[src/rtl/seq_adder_pkg.sv]
// Shared definitions for the sequential chunked adder: controller states and
// configuration helpers.
package seq_adder_pkg;

   typedef enum logic [1:0] {
      IDLE = 2'd0,
      RUN  = 2'd1,
      DONE = 2'd2
   } state_t;

   function automatic int num_chunks(input int width, input int chunk);
      return width / chunk;
   endfunction

   function automatic bit chunk_cfg_ok(input int width, input int chunk);
      return (chunk >= 1) && (chunk <= width) && ((width % chunk) == 0);
   endfunction

endpackage

[src/rtl/seq_chunk_adder_chunk.sv]
// CHUNK-bit combinational ripple-carry slice, reused once per cycle by the
// sequential adder.
module chunk_adder #(
   parameter int CHUNK = 8
) (
   input  logic [CHUNK-1:0] a,
   input  logic [CHUNK-1:0] b,
   input  logic             cin,
   output logic [CHUNK-1:0] sum,
   output logic             cout
);

   logic c;

   always_comb begin
      sum = '0;
      c   = cin;
      for (int i = 0; i < CHUNK; i++) begin
         sum[i] = a[i] ^ b[i] ^ c;
         c      = (a[i] & b[i]) | (a[i] & c) | (b[i] & c);
      end
      cout = c;
   end

endmodule

[src/rtl/seq_chunk_adder.sv]
// Multi-cycle add/subtract: WIDTH bits processed CHUNK bits per clock through
// one shared ripple slice, with start/busy/done handshake and carry/overflow flags.
//
//   state | meaning
//   ------+-----------------------------------------------------------
//   IDLE  | waiting for start; results from last operation held
//   RUN   | one chunk added per edge, LSB chunk first
//   DONE  | one cycle; done=1, results valid; start here is accepted
module seq_chunk_adder
   import seq_adder_pkg::*;
#(
   parameter int WIDTH = 32,
   parameter int CHUNK = 8
) (
   input  logic             clk,
   input  logic             rst_n,
   input  logic             start,
   input  logic             sub,
   input  logic [WIDTH-1:0] a,
   input  logic [WIDTH-1:0] b,
   input  logic             cin,
   output logic             busy,
   output logic             done,
   output logic [WIDTH-1:0] sum,
   output logic             cout,
   output logic             ovf
);

   localparam int N  = num_chunks(WIDTH, CHUNK);
   localparam int CW = (N > 1) ? $clog2(N) : 1;
   localparam logic [CW-1:0] LAST = CW'(N - 1);

   if (!chunk_cfg_ok(WIDTH, CHUNK)) begin : g_bad_cfg
      $error("seq_chunk_adder: WIDTH must be a positive multiple of CHUNK");
   end

   state_t               state, state_nxt;
   logic                 accept;
   logic [WIDTH-1:0]     a_sh, b_sh, part;
   logic                 carry, a_msb, b_msb;
   logic [CW-1:0]        cnt;
   logic [CHUNK-1:0]     slice_sum;
   logic                 slice_cout;
   logic [WIDTH+CHUNK-1:0] part_cat;
   logic [WIDTH-1:0]     part_nxt;

   // Operands shift right each cycle so the slice always sees bits [CHUNK-1:0].
   chunk_adder #(.CHUNK(CHUNK)) u_slice (
      .a    (a_sh[CHUNK-1:0]),
      .b    (b_sh[CHUNK-1:0]),
      .cin  (carry),
      .sum  (slice_sum),
      .cout (slice_cout)
   );

   assign part_cat = {slice_sum, part};
   assign part_nxt = part_cat[WIDTH+CHUNK-1:CHUNK];

   always_comb begin
      state_nxt = state;
      accept    = 1'b0;
      case (state)
         IDLE: begin
            if (start) begin
               state_nxt = RUN;
               accept    = 1'b1;
            end
         end
         RUN: begin
            if (cnt == '0) state_nxt = DONE;
         end
         DONE: begin
            if (start) begin
               state_nxt = RUN;
               accept    = 1'b1;
            end else begin
               state_nxt = IDLE;
            end
         end
         default: state_nxt = IDLE;
      endcase
   end

   assign busy = (state == RUN);
   assign done = (state == DONE);

   always_ff @(posedge clk) begin
      if (!rst_n) begin
         state <= IDLE;
         a_sh  <= '0;
         b_sh  <= '0;
         part  <= '0;
         carry <= 1'b0;
         a_msb <= 1'b0;
         b_msb <= 1'b0;
         cnt   <= '0;
         sum   <= '0;
         cout  <= 1'b0;
         ovf   <= 1'b0;
      end else begin
         state <= state_nxt;
         if (accept) begin
            a_sh  <= a;
            b_sh  <= sub ? ~b : b;
            carry <= sub ? 1'b1 : cin;
            a_msb <= a[WIDTH-1];
            b_msb <= sub ? ~b[WIDTH-1] : b[WIDTH-1];
            cnt   <= LAST;
            part  <= '0;
         end else if (state == RUN) begin
            a_sh  <= a_sh >> CHUNK;
            b_sh  <= b_sh >> CHUNK;
            carry <= slice_cout;
            part  <= part_nxt;
            cnt   <= cnt - 1'b1;
            if (cnt == '0) begin
               sum  <= part_nxt;
               cout <= slice_cout;
               ovf  <= (a_msb == b_msb) && (slice_sum[CHUNK-1] != a_msb);
            end
         end
      end
   end

endmodule

[config.mk]
export PLATFORM = asap7
export DESIGN_NAME = seq_chunk_adder
export DESIGN_NICKNAME = d
export VERILOG_FILES = /design/src/rtl/seq_adder_pkg.sv /design/src/rtl/seq_chunk_adder_chunk.sv /design/src/rtl/seq_chunk_adder.sv
export SDC_FILE = /design/constraint.sdc
export NUM_CORES = 1
export LEC_CHECK = 0
export ABC_AREA = 1
export BUFFER_PORTS_ARGS = -buffer_cell BUFx2_ASAP7_75t_R
export CORE_MARGIN = 1.2
export CORE_UTILIZATION = 62
export CORNER = BC
export DETAILED_ROUTE_END_ITERATION = 12
export GPL_ROUTABILITY_DRIVEN = 0
export PLACE_DENSITY = 0.86
export SYNTH_ARGS = -nofsm -noshare
export SYNTH_HDL_FRONTEND = slang
export SYNTH_HIERARCHICAL = 1
export SYNTH_MINIMUM_KEEP_SIZE = 0
export SYNTH_SLANG_ARGS = --single-unit
[constraint.sdc]
# times in ps, capacitances in fF
create_clock -name clk -period 690 [get_ports clk]
set_clock_uncertainty 5 [all_clocks]
set_input_delay 0 -clock clk [delete_from_list [all_inputs] [get_ports clk]]
set_output_delay 0 -clock clk [all_outputs]
set_load 1 [all_outputs]
==> flow_summary.yaml <==
floorplanning:
  die_height_um: 15.4
  die_w_um: 15.4
  core_um2: 164
  dieArea_um2: 236
  ios: 105
  initial_utilization_pct: 63.7
  core.rowCount: 47
timing:
  setup_slack_ps: 279
  worst_slew_pin_slew_ps: 277
  final_hold_viol_count: 1
  max_freq_ghz: 2.43
  slew_violations: 0
  finalCritPeriodShare_pct: 59.6
  tns_ps: 0
  timing.hold.ws_ps: -1.30
  finalSetupViolations: 0
  finalCriticalPeriod_ps: 411
  relSlewSlack_pct: 13.5
  rsz0062_at_grt: "false"
placement:
  portBuffers: 104
  post-dp-hpwl_um: 1180
  place_worst_setup_slack_ps: 285
  dp_cells: 964
  placed_area_um2: 110
synthesis:
  synth_seq_cells: 129
  netlist_area_um2: 104
  yosys.cell_types.count: 28
  ys_top_cells_by_area: "DFFHQNx1 36%, NOR2x1 11%, AOI21x1 9.1%"
  synthesis.area_per_instance_um2: 0.128
  ys_seq_area_share_pct: 36.0
  synthesis.instances: 818
  ys_warn_count: 33
  synth.top_cell.area_share_pct: 36.0
  synth_top_cell_by_area: "DFFHQNx1"
  synthesis.nets: 895
route:
  routedWlPerCell_um: 1.94
  drt-initial-drc-count: 201
  ant_nets: 0
  vias: 8165
  dr.pass1.iters: 4
  drt_wl_total_um: 2480
  routed_via_density: 6.38
  drcViolationCount: 0
clock_network:
  cts.sinks: 129
  cts_htree_levels: 4
  clk_pin_slew_ps: 13
  cts_resized: 0
  cts_tree: "built"
  cts_buffer_depth: 2
  cts_root_buffer: "BUFx4"
  hold_buffers: 202
  clock_latency_ps: 63
  cts-buffers-inserted: 17
  cts_setup_buffers: 0
critical_path:
  critPathArrivalTime_ps: 457
  cp.required_ps: 736
  critPathCaptureType: "register"
  crit_type: "reg -> reg"
  path_max_fanout: 4
  start_kind: "register"
layout:
  final_cells: 1280
  drive_gt1_share_pct: 41.5
  final_area_um2: 137
  final_core_utilization_pct: 83.7
  final_common_cell: "BUFx2"
  num_antenna_cells: 0
  nets: 1250
  synthToLayoutAreaGrowth_pct: 31.4
  final_cell_mix: "388 x BUFx2, 135 x NOR2x1, 134 x INVx1"
  fill_cells: 565
outcome:
  violations: "hold timing"
  status: "complete, but fails checks"
global_route:
  grt_max_degree: 59
  overflow: 0
  grt_pass1_wl_um: 3490
  grt_pass1_vias: 7496
  grt_usage_pct: 11.5
power:
  p_leak_nw: 80.5
  p_per_area_nw_per_um2: 7060
  ir_drop_uv: 2820
hold_path:
  min_path_type: "in -> reg"
job:
  max_cap_violations: 0
## layout make-up
cell class	instances	area, um2	share of cell area, %
sequential	129	37.6	27.4
multi-input combinational	483	54.9	40.1
clock buffer	25	5.64	4.11
clock inverter	7	0.612	0.446
inverter	152	7.14	5.21
tap	94	2.74	2.00
timing repair buffer	390	28.5	20.8
## synth_stat cells
library cell  instances
AOI21x1              81
BUFx6f                2
INVx2                 1
FAx1                  8
BUFx5                 3
NAND3x1              26
BUFx2                22
NAND2x2               4
NOR2x1              135
BUFx4f                4
OR2x2                 1
AOI22x1               9
XNOR2x2              17
XOR2x2                8
BUFx3                22
OAI22x1               1
NAND2x1              74
INVx1               135
AND2x2               18
DFFHQNx1            129
OA21x2                1
AOI211x1             36
NOR2x2                2
AO21x1                2
INVx3                16
AND3x1                8
BUFx4                 1
OAI21x1              52
## path summary, 6_finish.rpt
kind                                             from                     to  slack (ps)  cells past startpoint
worst max register to register   b_sh[0]$_SDFFE_PN0P_       ovf$_SDFFE_PN0P_         279                     18
worst min register to register  part[10]$_SDFFE_PP0P_  part[10]$_SDFFE_PP0P_          36                      1
worst max-delay path             b_sh[0]$_SDFFE_PN0P_       ovf$_SDFFE_PN0P_         279                     18
worst min-delay path                            a[29]  a_sh[29]$_SDFFE_PN0P_          -1                      7
## power by group
group          total (W)  internal, W  switching [W]  leakage, nW
clock           0.000368     0.000240       0.000129         5.95
combinational   0.000263     0.000118       0.000145         53.5
sequential      0.000338     0.000320      0.0000178         21.0
total           0.000969     0.000677       0.000292         80.5
## sequential cells by signal, summed over array words and instances (netlist names)
register,cells
sum,32
a_sh,32
cout,1
a_msb,1
b_msb,1
ovf,1
state,2
carry,1
b_sh,32
cnt,2
part,24
## critical path, stage by stage (launching register included)
cell      delay [ps]
DFFHQNx1          37
INVx1             14
FAx1              27
INVx3              8
FAx1              20
FAx1              26
INVx3             10
FAx1              19
INVx3              9
FAx1              17
FAx1              27
INVx3              8
FAx1              20
FAx1              88
INVx1             22
NAND2x1            9
NAND2x1           10
NOR2x1            10
NOR2x1            12
## routing by layer
metal / vias up / routed length [um] / GRT usage (%)
M3: 514 / 1370 / 25.4
M2: 4340 / 781 / 23.5
M6: 0 / 0 / 0
M4: 96 / 241 / 3.33
M7: - / 0 / 0
M5: 0 / 86 / 3.48
M1: 3215 / - / -
## through the flow
stage / hold WS, ps / total power [W]
2_1_floorplan: -2.52 / 0.000521
3_3_place_gp: 10.5 / 0.000550
3_5_place_dp: 10.3 / 0.000551
4_1_cts: -32.8 / 0.000941
5_1_grt: 0.161 / 0.000987
6_report: -1.30 / 0.000969
## cells by family (layout without fill, tap and decap cells)
logic type	count (synthesis)	in the layout	synth area share (%)
flip-flops	129	129	36.0
adder cells (fa/ha/maj)	8	8	1.56
XOR/XNOR	25	25	3.84
buffers and inverters	206	574	11.4
AND/OR/NAND/NOR	268	268	24.6
AO/OA/AOI/OAI	182	182	22.6
Power figures use the tool's default switching activity.
